## src/rtl/servo_pwm_pkg.sv

```systemverilog
// Shared constants, slew state encoding and counter sizing for the servo PWM block.
package servo_pkg;

  localparam int POS_W_DEF        = 8;
  localparam int PERIOD_TICKS_DEF = 20000;
  localparam int MIN_PULSE_DEF    = 1000;
  localparam int SCALE_DEF        = 4;
  localparam int STEP_DEF         = 4;

  typedef enum logic {
    IDLE = 1'b0,
    SLEW = 1'b1
  } slew_state_t;

  function automatic int cnt_width(input int n);
    return (n <= 2) ? 1 : $clog2(n);
  endfunction

endpackage

```

## src/rtl/servo_pwm_if.sv

```systemverilog
// Position request handshake: master offers a target, slave accepts when ready.
interface servo_pwm_if
  import servo_pkg::*;
#(
  parameter int POS_W = POS_W_DEF
) ();

  logic             req_valid;
  logic [POS_W-1:0] req_pos;
  logic             req_ready;

  modport master (output req_valid, output req_pos, input req_ready);
  modport slave  (input req_valid, input req_pos, output req_ready);

endinterface

```

## src/rtl/servo_pwm_frame_cnt.sv

```systemverilog
// Tick-enabled modulo-PERIOD_TICKS frame counter; wrap flags the last tick of a frame.
module pwm_frame_cnt
  import servo_pkg::*;
#(
  parameter int  PERIOD_TICKS = PERIOD_TICKS_DEF,
  localparam int CW           = cnt_width(PERIOD_TICKS)
) (
  input  logic          clk,
  input  logic          rst,
  input  logic          tick,
  output logic [CW-1:0] cnt,
  output logic          wrap
);

  assign wrap = tick && (cnt == CW'(PERIOD_TICKS - 1));

  always_ff @(posedge clk) begin
    if (rst) begin
      cnt <= '0;
    end else if (tick) begin
      cnt <= wrap ? '0 : cnt + 1'b1;
    end
  end

endmodule

```

## src/rtl/servo_pwm.sv

```systemverilog
// Servo PWM generator: accepts target positions, slews cur_pos at frame boundaries,
// and drives a registered pulse of MIN_PULSE + cur_pos*SCALE ticks each frame.
//
//   state | meaning
//   IDLE  | cur_pos == target, busy low
//   SLEW  | cur_pos still walking toward target, busy high
module servo_pwm
  import servo_pkg::*;
#(
  parameter int PERIOD_TICKS = PERIOD_TICKS_DEF,
  parameter int MIN_PULSE    = MIN_PULSE_DEF,
  parameter int SCALE        = SCALE_DEF,
  parameter int POS_W        = POS_W_DEF,
  parameter int STEP         = STEP_DEF
) (
  input  logic             clk,
  input  logic             rst,
  input  logic             tick,
  servo_pwm_if.slave       req,
  output logic             pwm,
  output logic [POS_W-1:0] cur_pos,
  output logic             frame_start,
  output logic             busy
);

  localparam int CW = cnt_width(PERIOD_TICKS);
  localparam logic [POS_W:0] STEP_V = (POS_W + 1)'(STEP);

  if (MIN_PULSE + (2 ** POS_W - 1) * SCALE >= PERIOD_TICKS) begin : g_bad_timing
    $error("servo_pwm: widest pulse does not fit inside one frame");
  end
  if (STEP < 1 || STEP > 2 ** POS_W - 1) begin : g_bad_step
    $error("servo_pwm: STEP out of range");
  end

  logic [CW-1:0]    cnt;
  logic             wrap;
  logic [CW-1:0]    pulse_w;
  logic             pend_vld;
  logic [POS_W-1:0] pend_pos;
  logic [POS_W-1:0] target;
  slew_state_t      state;

  logic             accept;
  logic [POS_W-1:0] target_nxt;
  logic [POS_W-1:0] cur_nxt;
  logic [POS_W:0]   diff;
  logic [POS_W:0]   sum;
  logic [CW-1:0]    pulse_nxt;

  pwm_frame_cnt #(.PERIOD_TICKS(PERIOD_TICKS)) u_frame_cnt (
    .clk  (clk),
    .rst  (rst),
    .tick (tick),
    .cnt  (cnt),
    .wrap (wrap)
  );

  assign req.req_ready = !pend_vld;
  assign accept        = req.req_valid && !pend_vld;
  assign busy          = (state == SLEW);

  // cur_pos chases the target held before this wrap; a freshly loaded target waits a frame.
  always_comb begin
    target_nxt = pend_vld ? pend_pos : target;
    diff       = '0;
    sum        = {1'b0, cur_pos};
    cur_nxt    = cur_pos;
    if (target > cur_pos) begin
      diff    = {1'b0, target} - {1'b0, cur_pos};
      sum     = {1'b0, cur_pos} + ((diff < STEP_V) ? diff : STEP_V);
      cur_nxt = sum[POS_W] ? '1 : sum[POS_W-1:0];
    end else if (target < cur_pos) begin
      diff    = {1'b0, cur_pos} - {1'b0, target};
      sum     = {1'b0, cur_pos} - ((diff < STEP_V) ? diff : STEP_V);
      cur_nxt = sum[POS_W] ? '0 : sum[POS_W-1:0];
    end
    pulse_nxt = CW'(MIN_PULSE) + CW'(cur_nxt) * CW'(SCALE);
  end

  always_ff @(posedge clk) begin
    if (rst) begin
      state       <= IDLE;
      pend_vld    <= 1'b0;
      pend_pos    <= '0;
      target      <= '0;
      cur_pos     <= '0;
      pulse_w     <= CW'(MIN_PULSE);
      pwm         <= 1'b0;
      frame_start <= 1'b0;
    end else begin
      pwm         <= (cnt < pulse_w);
      frame_start <= wrap;

      if (wrap) begin
        target   <= target_nxt;
        cur_pos  <= cur_nxt;
        pulse_w  <= pulse_nxt;
        pend_vld <= 1'b0;
      end
      // A request taken on the wrap edge must survive the pending clear above.
      if (accept) begin
        pend_vld <= 1'b1;
        pend_pos <= req.req_pos;
      end

      case (state)
        IDLE: if (wrap && cur_nxt != target_nxt) state <= SLEW;
        SLEW: if (wrap && cur_nxt == target_nxt) state <= IDLE;
        default: state <= IDLE;
      endcase
    end
  end

endmodule

```

## src/flat_wrapper.sv

```systemverilog
// flat-port wrapper written by rule: the top's interface ports become plain ports
module servo_pwm_flat import servo_pkg::*;
#(
  parameter int PERIOD_TICKS = PERIOD_TICKS_DEF,
  parameter int MIN_PULSE    = MIN_PULSE_DEF,
  parameter int SCALE        = SCALE_DEF,
  parameter int POS_W        = POS_W_DEF,
  parameter int STEP         = STEP_DEF
)
  (clk, rst, tick, pwm, cur_pos, frame_start, busy, req_req_valid, req_req_pos, req_req_ready);
  servo_pwm_if #(.POS_W(POS_W)) req_i ();
  input  logic clk;
  input  logic rst;
  input  logic tick;
  output logic pwm;
  output logic [POS_W-1:0] cur_pos;
  output logic frame_start;
  output logic busy;
  input wire logic [$bits(req_i.req_valid)-1:0] req_req_valid;
  input wire logic [$bits(req_i.req_pos)-1:0] req_req_pos;
  output wire logic [$bits(req_i.req_ready)-1:0] req_req_ready;
  assign req_i.req_valid = req_req_valid;
  assign req_i.req_pos = req_req_pos;
  assign req_req_ready = req_i.req_ready;
  servo_pwm #(.PERIOD_TICKS(PERIOD_TICKS), .MIN_PULSE(MIN_PULSE), .SCALE(SCALE), .POS_W(POS_W), .STEP(STEP)) u_core (.clk(clk), .rst(rst), .tick(tick), .req(req_i), .pwm(pwm), .cur_pos(cur_pos), .frame_start(frame_start), .busy(busy));
endmodule
```

## config.mk

```make
export PLATFORM = ihp-sg13g2
export DESIGN_NAME = servo_pwm_flat
export DESIGN_NICKNAME = d
export VERILOG_FILES = /design/src/rtl/servo_pwm_pkg.sv /design/src/rtl/servo_pwm_if.sv /design/src/rtl/servo_pwm_frame_cnt.sv /design/src/rtl/servo_pwm.sv /design/src/flat_wrapper.sv
export SDC_FILE = /design/constraint.sdc
export NUM_CORES = 1
export LEC_CHECK = 0
export ABC_AREA = 1
export BUFFER_PORTS_ARGS = -buffer_cell sg13g2_buf_2
export CAP_MARGIN = 30
export CORE_MARGIN = 25
export CORE_UTILIZATION = 55
export CTS_CLUSTER_DIAMETER = 200
export DETAILED_ROUTE_END_ITERATION = 10
export PLACE_DENSITY = 0.84
export SETUP_SLACK_MARGIN = 0.15
export SYNTH_ARGS = -nofsm -noshare
export SYNTH_HDL_FRONTEND = slang
export SYNTH_SLANG_ARGS = --single-unit
```

## constraint.sdc

```tcl
create_clock -name clk -period 1.9 [get_ports clk]
set_clock_uncertainty 0.05 [all_clocks]
set_input_delay 0.285 -clock clk [delete_from_list [all_inputs] [get_ports clk]]
set_output_delay 0.285 -clock clk [all_outputs]
set_load 0.1 [all_outputs]
```

== Word level (Yosys, flattened, before mapping) ==
Index checks and enable logic that the tools add are counted.

* Equal/unequal tests: 3
* $add $sub $neg: 6
* Order comparisons: 5
* Reduce and logical (&&, ||, !) cells: 6
* Bitwise operators: 1
* Mux-type cells: 13

{| class="wikitable"
|+ Operator list
! kind !! number
|-
| 2-to-1 mux 8 bit || 5
|-
| less-than comparator 9 x 3 -> 1 bit, second input constant || 2
|-
| 2-to-1 mux 9 bit || 2
|-
| subtractor 8 x 8 -> 9 bit || 2
|-
| adder 15 x 1 -> 15 bit, second input constant || 1
|-
| == test 15 bit, second input constant || 1
|-
| less-than comparator 15 bit || 1
|-
| 2-to-1 mux 15 bit || 1
|-
| adder 10 x 10 -> 11 bit, first input constant || 1
|-
| adder 8 x 9 -> 9 bit || 1
|-
| subtractor 8 x 9 -> 9 bit || 1
|-
| == test 8 bit || 1
|-
| greater-than comparator 8 bit || 1
|-
| less-than comparator 8 bit || 1
|-
| inequality test 8 bit || 1
|-
| logical AND 1 bit || 4
|-
| 2-to-1 mux 1 bit || 4
|-
| one-hot mux 1 bit (2 select lines) || 1
|-
| nonzero test 2 bit || 1
|-
| logical NOT 1 bit || 1
|-
| inverter 1 bit || 1
|}

* Output and inout port bits: 12
* Input port bits: 12
* Word-level logic and storage cells: 43
* Register bits after elaboration: 58

== Longest topological paths before layout ==
Gate-level depths: netlist of the first run.

* Depth in word-level cells: 11
* Depth in mapped cells: 26
* Mapped depth without buffers: 26

== Cells and area by module ==
A second synthesis of the first run with hierarchy kept.

* Cells, all modules: 478
* Area total of the unflattened synthesis: 6125.3 um2

{| class="wikitable"
|+ Modules (own cells, without submodules)
! module !! cells each !! instances !! seq. area each (um2) !! area an instance (um2)
|-
| servo_pwm || 383 || 1 || 1763.6 || 4724.5
|-
| pwm_frame_cnt || 95 || 1 || 734.8 || 1400.7
|}

== Least setup slack after synthesis of the first run ==
OpenSTA, ideal clock, no wires.

* Kind: reg2reg
* Start point: register u_core.cur_pos[3]
* End point: register u_core.pulse_w[9]
* Data required time: 1.729 ns
* Buffers on the path: 1
* Data arrival time: 2.157 ns
* Setup time: 0.121 ns
* Cell stages (with the launch flop): 25
* Setup slack: -0.428 ns
* Clock period less this slack: 2.328 ns
* Cells stage by stage: dfrbpq_1 -> buf_8 -> xor2_1 -> nor2_2 -> nand2_2 -> nand2_2 -> nand2_1 -> nand3_1 -> nor2b_1 -> nand2_2 -> nor2_2 -> nand2_1 -> nor2b_2 -> nand2_2 -> nor2_1 -> nor2_1 -> nand2_2 -> nand2_2 -> nand2_2 -> nand2_2 -> nor2_2 -> nand3_1 -> nand2_2 -> nand2_2 -> a21oi_2

* Cells in the longest elaborated chain, start to end: 8
* Elaborated cells on any way between the ends: 15
* Those cells by class: add/sub: 5; order compare: 4; mux: 6

{| class="wikitable"
|+ RTL lines
! item !! RTL line !! text
|-
| start, declared || servo_pwm.sv:21 || <nowiki>output logic [POS_W-1:0] cur_pos,</nowiki>
|-
| start signal, assigned || servo_pwm.sv:97 || <nowiki>cur_pos <= cur_nxt;</nowiki>
|-
| subtractor 8 x 8 -> 9 bit || servo_pwm.sv:74 || <nowiki>diff = {1'b0, cur_pos} - {1'b0, target};</nowiki>
|-
| less-than comparator 9 x 3 -> 1 bit || servo_pwm.sv:75 || <nowiki>sum = {1'b0, cur_pos} - ((diff < STEP_V) ? diff : STEP_V);</nowiki>
|-
| 2-to-1 mux 9 bit || servo_pwm.sv:75 ||
|-
| subtractor 8 x 9 -> 9 bit || servo_pwm.sv:75 ||
|-
| 2-to-1 mux 8 bit || servo_pwm.sv:76 || <nowiki>cur_nxt = sum[POS_W] ? '0 : sum[POS_W-1:0];</nowiki>
|-
| 2-to-1 mux 8 bit || servo_pwm.sv:73 || <nowiki>end else if (target < cur_pos) begin</nowiki>
|-
| 2-to-1 mux 8 bit * || servo_pwm.sv:69 || <nowiki>if (target > cur_pos) begin</nowiki>
|-
| adder 10 x 10 -> 11 bit * || servo_pwm.sv:78 || <nowiki>pulse_nxt = CW'(MIN_PULSE) + CW'(cur_nxt) * CW'(SCALE);</nowiki>
|-
| end signal, assigned || servo_pwm.sv:88 || <nowiki>pulse_w <= CW'(MIN_PULSE);</nowiki>
|-
| end signal, assigned || servo_pwm.sv:98 || <nowiki>pulse_w <= pulse_nxt;</nowiki>
|-
| end, declared || servo_pwm.sv:38 || <nowiki>logic [CW-1:0] pulse_w;</nowiki>
|}

Every way passes the cells marked *; elsewhere a longest branch is shown, timed or not.
A chain may end at the register's enable or synchronous reset.

== Worst setup path in the final report of the first run ==
* Start point: register u_core.target[3]
* End point: register u_core.pulse_w[9]

* Cells in the longest elaborated chain, start to end: 8
* Elaborated cells on any way between the ends: 15
* Those cells by class: add/sub: 5; order compare: 4; mux: 6

{| class="wikitable"
|+ RTL lines
! item !! RTL line !! text
|-
| start, declared || servo_pwm.sv:41 || <nowiki>logic [POS_W-1:0] target;</nowiki>
|-
| start signal, assigned || servo_pwm.sv:96 || <nowiki>target <= target_nxt;</nowiki>
|-
| subtractor 8 x 8 -> 9 bit || servo_pwm.sv:74 ||
|-
| less-than comparator 9 x 3 -> 1 bit || servo_pwm.sv:75 ||
|-
| 2-to-1 mux 9 bit || servo_pwm.sv:75 ||
|-
| subtractor 8 x 9 -> 9 bit || servo_pwm.sv:75 ||
|-
| 2-to-1 mux 8 bit || servo_pwm.sv:76 ||
|-
| 2-to-1 mux 8 bit || servo_pwm.sv:73 ||
|-
| 2-to-1 mux 8 bit * || servo_pwm.sv:69 ||
|-
| adder 10 x 10 -> 11 bit * || servo_pwm.sv:78 ||
|}

Marked as above.

==> flow_summary.json, run 1 <==
{
  "clock_sinks": 51,
  "grt_pass1_wl_um": 21600,
  "hpwl_um": 10500,
  "place_congestion": 0.477,
  "dr.pass1.iters": 4,
  "yosysSeqAreaShare": 0.410,
  "syn_area_per_cell_um2": 12.8,
  "synth-seq-cells": 51,
  "grt.overflow.total": 0,
  "violations": "setup timing",
  "core-area_mm2": 0.0107,
  "ys.flop_type": "dfrbpq_1",
  "crit_family": "simple AND/OR/NAND/NOR gates",
  "setup_viol": 14,
  "syn_area_mm2": 0.00610,
  "ctsHtreeMaxLevel": 3,
  "hp-class": "in2reg",
  "tritoncts": "built",
  "path_class": "reg2reg",
  "num_rows": 27,
  "route.detailed.drc": 0,
  "start_util": 0.571,
  "syn2layout_area_growth_pct": 31.3,
  "final_cell_count_no_fill": 690,
  "yosysMostFrequentCell": "nand2_1",
  "p_per_area_mw_per_mm2": 249,
  "outcome": "finished, violations left",
  "grt_pass1_vias": 3602,
  "syn_inst": 476,
  "fin_crit_ns": 2.18,
  "post-place-ws_ns": -0.246,
  "slew_violations": 0,
  "rr_worst_depth": 24,
  "fill_cells": 481,
  "wl_per_cell_um": 19.4,
  "period_share": 1.15,
  "synthTopCellsByArea": "dfrbpq_1 41%, nand2_1 11%, o21ai_1 6.5%",
  "cp_data_arrival_time_ns": 2.26,
  "cp.depth": 24,
  "finalSetupTns_ns": -2.23,
  "grt_max_degree": 9,
  "worst_pin_slew_ns": 0.285,
  "vias_per_cell": 5.45,
  "initialDrtViolationCount": 346,
  "path_buf_inv": 4,
  "fin_nets": 699,
  "boundaryPins": 24,
  "port_buffers": 23,
  "drive_above_1_share": 0.220,
  "synthTopCellsByCount": "89 x nand2_1, 58 x inv_1, 51 x dfrbpq_1",
  "n_antenna_cell": 0,
  "cp_slowest_cell": "dfrbpq_2",
  "min_delay_path_depth": 3,
  "crit_path_end_kind": "flip-flop",
  "crit_path_max_fanout": 4,
  "cpPeakStageDelay_ns": 0.21,
  "cp-start-kind": "flip-flop",
  "finalHoldViolCount": 0,
  "cts-root-buf": "buf_4",
  "yosysTopAreaCell": "dfrbpq_1",
  "setup_slack_ns": -0.281,
  "die_h_um": 155,
  "place_inst": 647,
  "path_common_cell": "nand2_2",
  "leakage_nw": 218,
  "crit_required_ns": 1.98,
  "fanout_violations": 0,
  "path_clk_slew_ns": 0.06,
  "wl_um": 13400,
  "clock_path_buffers": 2,
  "fp.dieW_um": 155,
  "max-cap-violations": 0,
  "synth.top_cell.area_share": 0.410,
  "num_tap_cells": 0,
  "slew_headroom": 0.886,
  "vias": 3763,
  "crit_chain": "xor2_1 -> buf_2 -> buf_1 -> buf_1 -> nand2_1 -> nand2_2 -> nor2b_2 -> nand2_2 -> nor2_2 -> nand2_2 -> nor2b_2 -> nand2_2 -> buf_1 -> nor2_2 -> nor2_1 -> nand2_2 -> nand2_2 -> nand2_2 -> nand2_2 -> nor2_2 -> nand3_1 -> nand2_2 -> nand2_2 -> a21oi_2",
  "drtAntennaViolNets": 0,
  "fmax_mhz": 459,
  "whs_ns": 0.150,
  "ys_warn_count": 1,
  "ctsHoldBuffers": 0,
  "rsz0062_at_grt": "yes",
  "ys_types": 30,
  "grt.total_usage": 0.0766,
  "dieArea_mm2": 0.0241,
  "numCtsBuffers": 9,
  "clock_latency_ns": 0.24,
  "antenna_found_initial": 0,
  "peakVddDrop_mv": 4.27
}
[flip-flops by register name, indices dropped and copies added, names as in the netlist]
signal / flops
u_core.pwm: 1
u_core.pend_pos: 8
u_core.pend_vld: 1
u_core.cur_pos: 8
u_core.pulse_w: 8
u_core.target: 8
u_core.frame_start: 1
u_core.busy: 1
u_core.u_frame_cnt.cnt: 15
[layout make-up]
class | count | area, µm² | area share
inverters | 66 | 397 | 0.0496
tie cells | 51 | 370 | 0.0462
clock buffers | 9 | 131 | 0.0163
repair buffers | 162 | 1320 | 0.165
clock inverters | 5 | 27.2 | 0.00340
multi-input cells | 346 | 3250 | 0.406
flip-flops and latches | 51 | 2520 | 0.314
[repair_timing]
item / CTS / global route
endpoints found under the setup margin: 16 / 24
pin swaps: 19 / 15
gates resized for setup: 28 / 28
setup buffers: 19 / 10
[power breakdown]
group	switching [mW]	internal (mW)
registers	0.00990	1.45
clock network	0.237	0.183
logic	0.0774	0.0319
total	0.324	1.67
[worst register-to-register path: cells and delay by family (launching register included)]
family                    cells  stage delay (ns)
xor gates and xnor gates      1             0.15
and+or+nand+nor              18             1.26
buffers and inverters         4             0.37
DFF                           1             0.21
AOI/OAI and AO/OA             1             0.06
[final timing paths]
check / endpoint / start / slack, ns
setup reg to reg: u_core.pulse_w[9] / u_core.target[3] / -0.28
hold / removal: u_core.pend_pos[7] / req_req_pos[7] / 0.15
hold reg to reg: u_core.pulse_w[5] / u_core.pulse_w[5] / 0.27
setup / recovery: u_core.pulse_w[9] / u_core.target[3] / -0.28
[kinds of logic after synthesis]
kind of cell / count (synthesis) / share of synthesized area
buffers and inverters: 78 / 0.0800
AOI/OAI and AO/OA: 83 / 0.128
and+or+nand+nor: 247 / 0.343
DFF: 51 / 0.410
xor gates and xnor gates: 16 / 0.0381
other: 1 / 0.00119
[per-stage QoR]
step,area [µm²],util,power (mW)
final,8010,0.750,1.99
after global routing,8010,0.750,2.06
after CTS,7820,0.732,2.01
after detailed placement,7420,0.695,1.59
after global placement,7420,0.695,1.58
after floorplan,6500,-,1.55
[routing by layer]
| layer | part of all wire | routed length, µm | vias to the layer above | track usage |
|---|---|---|---|---|
| Metal1 | - | - | 1944 | - |
| Metal2 | 0.54 | 7220 | 1647 | 0.210 |
| Metal3 | 0.39 | 5260 | 168 | 0.108 |
| Metal4 | 0.064 | 856 | 4 | 0 |
| Metal5 | 0.0038 | 51 | - | 0 |
[placed cells by master (no fill, tap or decap), types with 6 or more instances in the layout]
cell type | synthesis | routed
buf_4 | 0 | 9
tiehi | 1 | 51
nor2_2 | 9 | 16
inv_2 | 5 | 9
nand2_1 | 89 | 70
buf_2 | 0 | 43
a22oi_1 | 8 | 8
buf_1 | 11 | 115
a21oi_2 | 2 | 6
o21ai_1 | 44 | 44
nand2_2 | 24 | 43
xnor2_1 | 10 | 10
dfrbpq_1 | 51 | 41
nor2_1 | 50 | 43
xor2_1 | 6 | 6
dfrbpq_2 | 0 | 10
a21oi_1 | 28 | 24
nor3_1 | 20 | 18
inv_1 | 58 | 58
nand3_1 | 26 | 26
(Power assumes the default switching activity.)
==> inputs of run 2 (changes only) <==
BUFFER_PORTS_ARGS = -buffer_cell sg13g2_buf_1   (was -buffer_cell sg13g2_buf_2)
==> flow_summary.json, run 2 (synthesis results as in run 1) <==
{
  "outcome": "finished, violations left",
  "violations": "setup timing",
  "setup_viol": 14,
  "worst_pin_slew_ns": 0.440,
  "dieArea_mm2": 0.0241,
  "hold_start": "req_req_pos[2]",
  "grt_max_degree": 9,
  "path_clk_slew_ns": 0.05,
  "period_share": 1.17,
  "swShare": 0.160,
  "clock_latency_ns": 0.23,
  "tritoncts": "built",
  "vias_per_cell": 5.44,
  "cp_data_arrival_time_ns": 2.29,
  "fill_cells": 491,
  "clock_path_buffers": 2,
  "dr.pass1.iters": 4,
  "ctsHtreeMaxLevel": 3,
  "slew_violations": 0,
  "p_per_area_mw_per_mm2": 249,
  "cts-root-buf": "buf_4",
  "wl_metal4_um": 829,
  "initialDrtViolationCount": 308,
  "grt_pass1_vias": 3599,
  "grt_pass1_wl_um": 21200,
  "boundaryPins": 24,
  "antenna_found_initial": 0,
  "fin_nets": 698,
  "cp-start-kind": "flip-flop",
  "largest_register": "u_core.u_frame_cnt.cnt",
  "place_area_mm2": 0.00740,
  "slew_headroom": 0.825,
  "hpwl_um": 10300,
  "peakVddDrop_mv": 4.72,
  "crit_path_end_kind": "flip-flop",
  "leakage_nw": 219,
  "power.total_mw": 1.98,
  "pwr-share-comb": 0.053,
  "core-area_mm2": 0.0107,
  "wl_metal3_um": 5210,
  "critPathLaunch": "u_core.target[3]",
  "final_common_cell": "buf_1",
  "start_util": 0.571,
  "max-cap-violations": 0,
  "num_tap_cells": 0,
  "ctsHoldBuffers": 0,
  "hp-class": "in2reg",
  "wl_um": 13400,
  "numCtsBuffers": 9,
  "rsz0062_at_grt": "yes",
  "drive_above_1_share": 0.203,
  "p_int_mw": 1.67,
  "n_antenna_cell": 0,
  "routedLengthmetal2_um": 7340,
  "fanout_violations": 0,
  "fp.dieW_um": 155,
  "crit_path_max_fanout": 4,
  "port_buffers": 23,
  "grt.overflow.total": 0,
  "setup_slack_ns": -0.323,
  "grt.total_usage": 0.0749,
  "die_h_um": 155,
  "fin_crit_ns": 2.22,
  "drtAntennaViolNets": 0,
  "crit_required_ns": 1.97,
  "num_rows": 27,
  "finalHoldViolCount": 0,
  "place_congestion": 0.476,
  "route.detailed.drc": 0,
  "clock_sinks": 51,
  "stdcell_area_mm2": 0.00798,
  "largest_register_ffs": 15,
  "syn2layout_area_growth_pct": 30.8,
  "vias": 3746,
  "path_class": "reg2reg",
  "fmax_mhz": 450,
  "reg2reg_from": "u_core.target[3]",
  "seq_power_share": 0.738,
  "mostFrequentLayoutCells": "136 x buf_1, 64 x nand2_1, 58 x inv_1, 51 x tiehi, 49 x nand2_2",
  "power.switching_uw": 318,
  "wl_per_cell_um": 19.5,
  "p_clk_frac": 0.210
}
==> run 2: path summary, 6_finish.rpt <==
check	endpoint	slack, ns	depth (start not counted)
max	u_core.pulse_w[9]	-0.32	21
min	u_core.pend_pos[2]	0.16	3
max reg2reg	u_core.pulse_w[9]	-0.32	21
min reg2reg	u_core.target[6]	0.26	2
==> run 2: critical path, stage by stage (launching register included) <==
cell and delay, ns:
dfrbpq_2 0.21, xor2_1 0.21, nor2_2 0.11, nand2_2 0.05
nand2b_2 0.06, xnor2_1 0.12, nor3_2 0.14, nand2_2 0.08
nor2_2 0.06, nand3_1 0.13, buf_1 0.12, nor2_2 0.06
nor2_2 0.03, nor2_1 0.08, nand2_2 0.09, nand2_2 0.05
nand2_2 0.05, nor2_2 0.06, nand3_1 0.15, nand2_2 0.09
nand2_2 0.06, a21oi_2 0.06
==> run 2: metrics by stage <==
stage	std cells	utilization	setup TNS [ns]	setup WS, ns	hold slack (ns)
floorplan	526	-	-0.981	-0.219	0.229
global placement	650	0.693	-0.564	-0.170	0.249
detailed placement	650	0.693	-1.07	-0.194	0.249
CTS	681	0.729	-0.970	-0.175	0.149
global route	689	0.747	-4.70	-0.472	0.140
finish	689	0.747	-2.76	-0.323	0.161
==> run 2: final cells by class <==
type / instances / area, µm² / area share
clock buffers: 9 / 131 / 0.0164
clock inverters: 5 / 27.2 / 0.00341
flip-flops and latches: 51 / 2520 / 0.316
repair buffers: 161 / 1260 / 0.158
tie cells: 51 / 370 / 0.0464
inverters: 66 / 394 / 0.0494
multi-input cells: 346 / 3280 / 0.411
==> run 2: repair_timing <==
action	in CTS	in global routing
setup buffers	17	8
pin swaps	27	31
resized for setup	30	34
endpoints found under the setup margin	15	24
==> run 2: power groups by stage <==
stage               combinational [mW]  sequential, mW  clock, mW
floorplan                       0.0717            1.48          0
global placement                0.0974            1.48          0
detailed placement               0.100            1.48          0
CTS                              0.100            1.46      0.430
global route                     0.116            1.46      0.472
finish                           0.104            1.46      0.416
==> run 2: metal layers <==
metal / part of all wire / up-vias / global-route usage
Metal5: 0.0030 / - / 0
Metal4: 0.062 / 2 / 0.000950
Metal3: 0.39 / 153 / 0.106
Metal2: 0.55 / 1648 / 0.205
Metal1: - / 1943 / -
==> inputs of run 3 (changes only) <==
SYNTH_HIERARCHICAL = 1   (was not set)
==> flow_summary.json, run 3 <==
{
  "whs_ns": 0.186,
  "fmax_mhz": 477,
  "dieArea_mm2": 0.0242,
  "drive_above_1_share": 0.161,
  "num_rows": 27,
  "syn2layout_area_growth_pct": 26.8,
  "fin_nets": 678,
  "violations": "setup timing",
  "final_common_cell": "buf_1",
  "clock_latency_ns": 0.24,
  "mostFrequentLayoutCells": "128 x buf_1, 62 x inv_1, 62 x nand2_1, 52 x o21ai_1, 51 x tiehi",
  "synthTopCellsByArea": "dfrbpq_1 41%, nand2_1 9.4%, o21ai_1 7.7%",
  "route.detailed.drc": 0,
  "fanout_violations": 0,
  "slew_violations": 0,
  "clock_sinks": 51,
  "place_area_mm2": 0.00732,
  "path_clk_slew_ns": 0.05,
  "die_h_um": 156,
  "ctsHtreeMaxLevel": 3,
  "cp_slowest_cell": "dfrbpq_2",
  "max-cap-violations": 0,
  "p_per_area_mw_per_mm2": 255,
  "stdcell_area_mm2": 0.00777,
  "hpwl_um": 9570,
  "synthTopCellsByCount": "79 x nand2_1, 61 x inv_1, 52 x o21ai_1",
  "port_buffers": 23,
  "worst_pin_slew_ns": 0.426,
  "path_class": "reg2reg",
  "wl_per_cell_um": 18.6,
  "cp_data_arrival_time_ns": 2.17,
  "grt_pass1_vias": 3619,
  "ys_warn_count": 5,
  "drtAntennaViolNets": 0,
  "start_util": 0.574,
  "tritoncts": "built",
  "yosysSeqAreaShare": 0.408,
  "fp.dieW_um": 156,
  "n_antenna_cell": 0,
  "rsz0062_at_grt": "yes",
  "dr.pass1.iters": 4,
  "syn_inst": 478,
  "grt_pass1_wl_um": 21300,
  "leakage_nw": 221,
  "largest_register": "u_core/u_frame_cnt/cnt",
  "ys_types": 28,
  "yosysTopAreaCell": "dfrbpq_1",
  "initialDrtViolationCount": 303,
  "numCtsBuffers": 9,
  "vias": 3680,
  "finalSetupTns_ns": -1.25,
  "grt.total_usage": 0.0750,
  "ctsHoldBuffers": 0,
  "crit_path_end_kind": "flip-flop",
  "vias_per_cell": 5.48,
  "reg2reg_slack_ns": -0.20,
  "syn_area_mm2": 0.00613,
  "cts-root-buf": "buf_4",
  "rr_worst_depth": 19,
  "slew_headroom": 0.830,
  "core-area_mm2": 0.0107,
  "antenna_found_initial": 0,
  "cpPeakStageDelay_ns": 0.21,
  "setup_viol": 9,
  "synth.top_cell.area_share": 0.408,
  "syn_area_per_cell_um2": 12.8,
  "crit_required_ns": 1.97,
  "crit_chain": "xor2_1 -> buf_1 -> inv_1 -> nand3_1 -> nand2_1 -> nand2_1 -> xnor2_1 -> nand2_2 -> nor2b_2 -> nand3_1 -> nand3_1 -> nor2b_2 -> a21oi_2 -> xnor2_1 -> buf_1 -> nand4_1 -> nand2_1 -> nand2_1 -> nand3_1",
  "synth-seq-cells": 51,
  "grt.overflow.total": 0,
  "post-route-util": 0.727,
  "peakVddDrop_mv": 3.93,
  "cp-start-kind": "flip-flop",
  "largest_register_ffs": 15,
  "ys.flop_type": "dfrbpq_1",
  "finalHoldViolCount": 0,
  "crit_path_max_fanout": 4,
  "num_tap_cells": 0,
  "grt_max_degree": 9,
  "wl_um": 12500,
  "hp-class": "in2reg",
  "boundaryPins": 24,
  "setup_slack_ns": -0.198,
  "yosysMostFrequentCell": "nand2_1",
  "min_delay_path_depth": 2,
  "outcome": "finished, violations left",
  "place_congestion": 0.473,
  "period_share": 1.10,
  "clock_path_buffers": 2,
  "fin_crit_ns": 2.10
}
==> run 3: cell types whose count changed in the layout (fill, tap and decap cells not counted), moves of 8 or more <==
cell,delta
a21oi_1,+19
buf_2,-10
nor2_2,-10
nand2_2,-9
buf_1,-8
o21ai_1,+8
==> run 3: logic make-up (layout without fill, tap and decap cells) <==
family                    Yosys count  count (layout)  synth area share
AOI/OAI and AO/OA                 107             107             0.162
xor gates and xnor gates           19              19            0.0450
buffers and inverters              78             222            0.0746
DFF                                51              51             0.408
other                               2              51           0.00237
and+or+nand+nor                   221             221             0.308
==> run 3: worst max-delay path, delay by kind of cell (launching register included) <==
family,cells,cell delay [ns]
buffers and inverters,3,0.27
flip-flops,1,0.21
XOR/XNOR,3,0.48
AND/OR/NAND/NOR,12,0.88
AO/OA/AOI/OAI,1,0.07
==> run 3: path summary, 6_finish.rpt <==
check,start,end
setup / recovery,u_core/cur_pos[3],u_core/pulse_w[9]
hold reg to reg,u_core/pend_pos[6],u_core/pend_pos[6]
hold / removal,rst,u_core/u_frame_cnt/cnt[2]
setup reg to reg,u_core/cur_pos[3],u_core/pulse_w[9]
==> run 3: power breakdown <==
part           internal [mW]  switching, mW
clock                  0.194          0.240
sequential              1.45        0.00648
combinational         0.0250         0.0670
==> run 3: repair_timing <==
action | in CTS | in global routing
cloned | 0 | 0
setup buffers | 8 | 9
endpoints found under the setup margin | 15 | 19
resized for setup | 36 | 7
pin swaps | 23 | 11
==> run 3: cell type report <==
cell class	instances	area, µm²
tie	51	370
fill	523	2910
clock buffer	11	145
multi-input combinational	347	3260
sequential	51	2520
inverter	66	379
timing repair buffer	140	1070
clock inverter	5	27.2
==> run 3: through the flow <==
step	total power [mW]	std cells	setup slack, ns
detailed placement	1.57	638	-0.177
CTS	1.99	662	-0.101
finish	1.98	671	-0.198
global placement	1.56	638	-0.102
floorplan	1.54	527	-0.156
global route	2.05	671	-0.361
==> run 3: per-layer routing <==
layer   track usage  share of wire  routed length, µm  vias up
Metal1            -              -                  -     1920
Metal2        0.206           0.55               6880     1607
Metal3        0.100           0.38               4750      151
Metal4      0.00779          0.068                844        2
Metal5            0        0.00016                  2        -
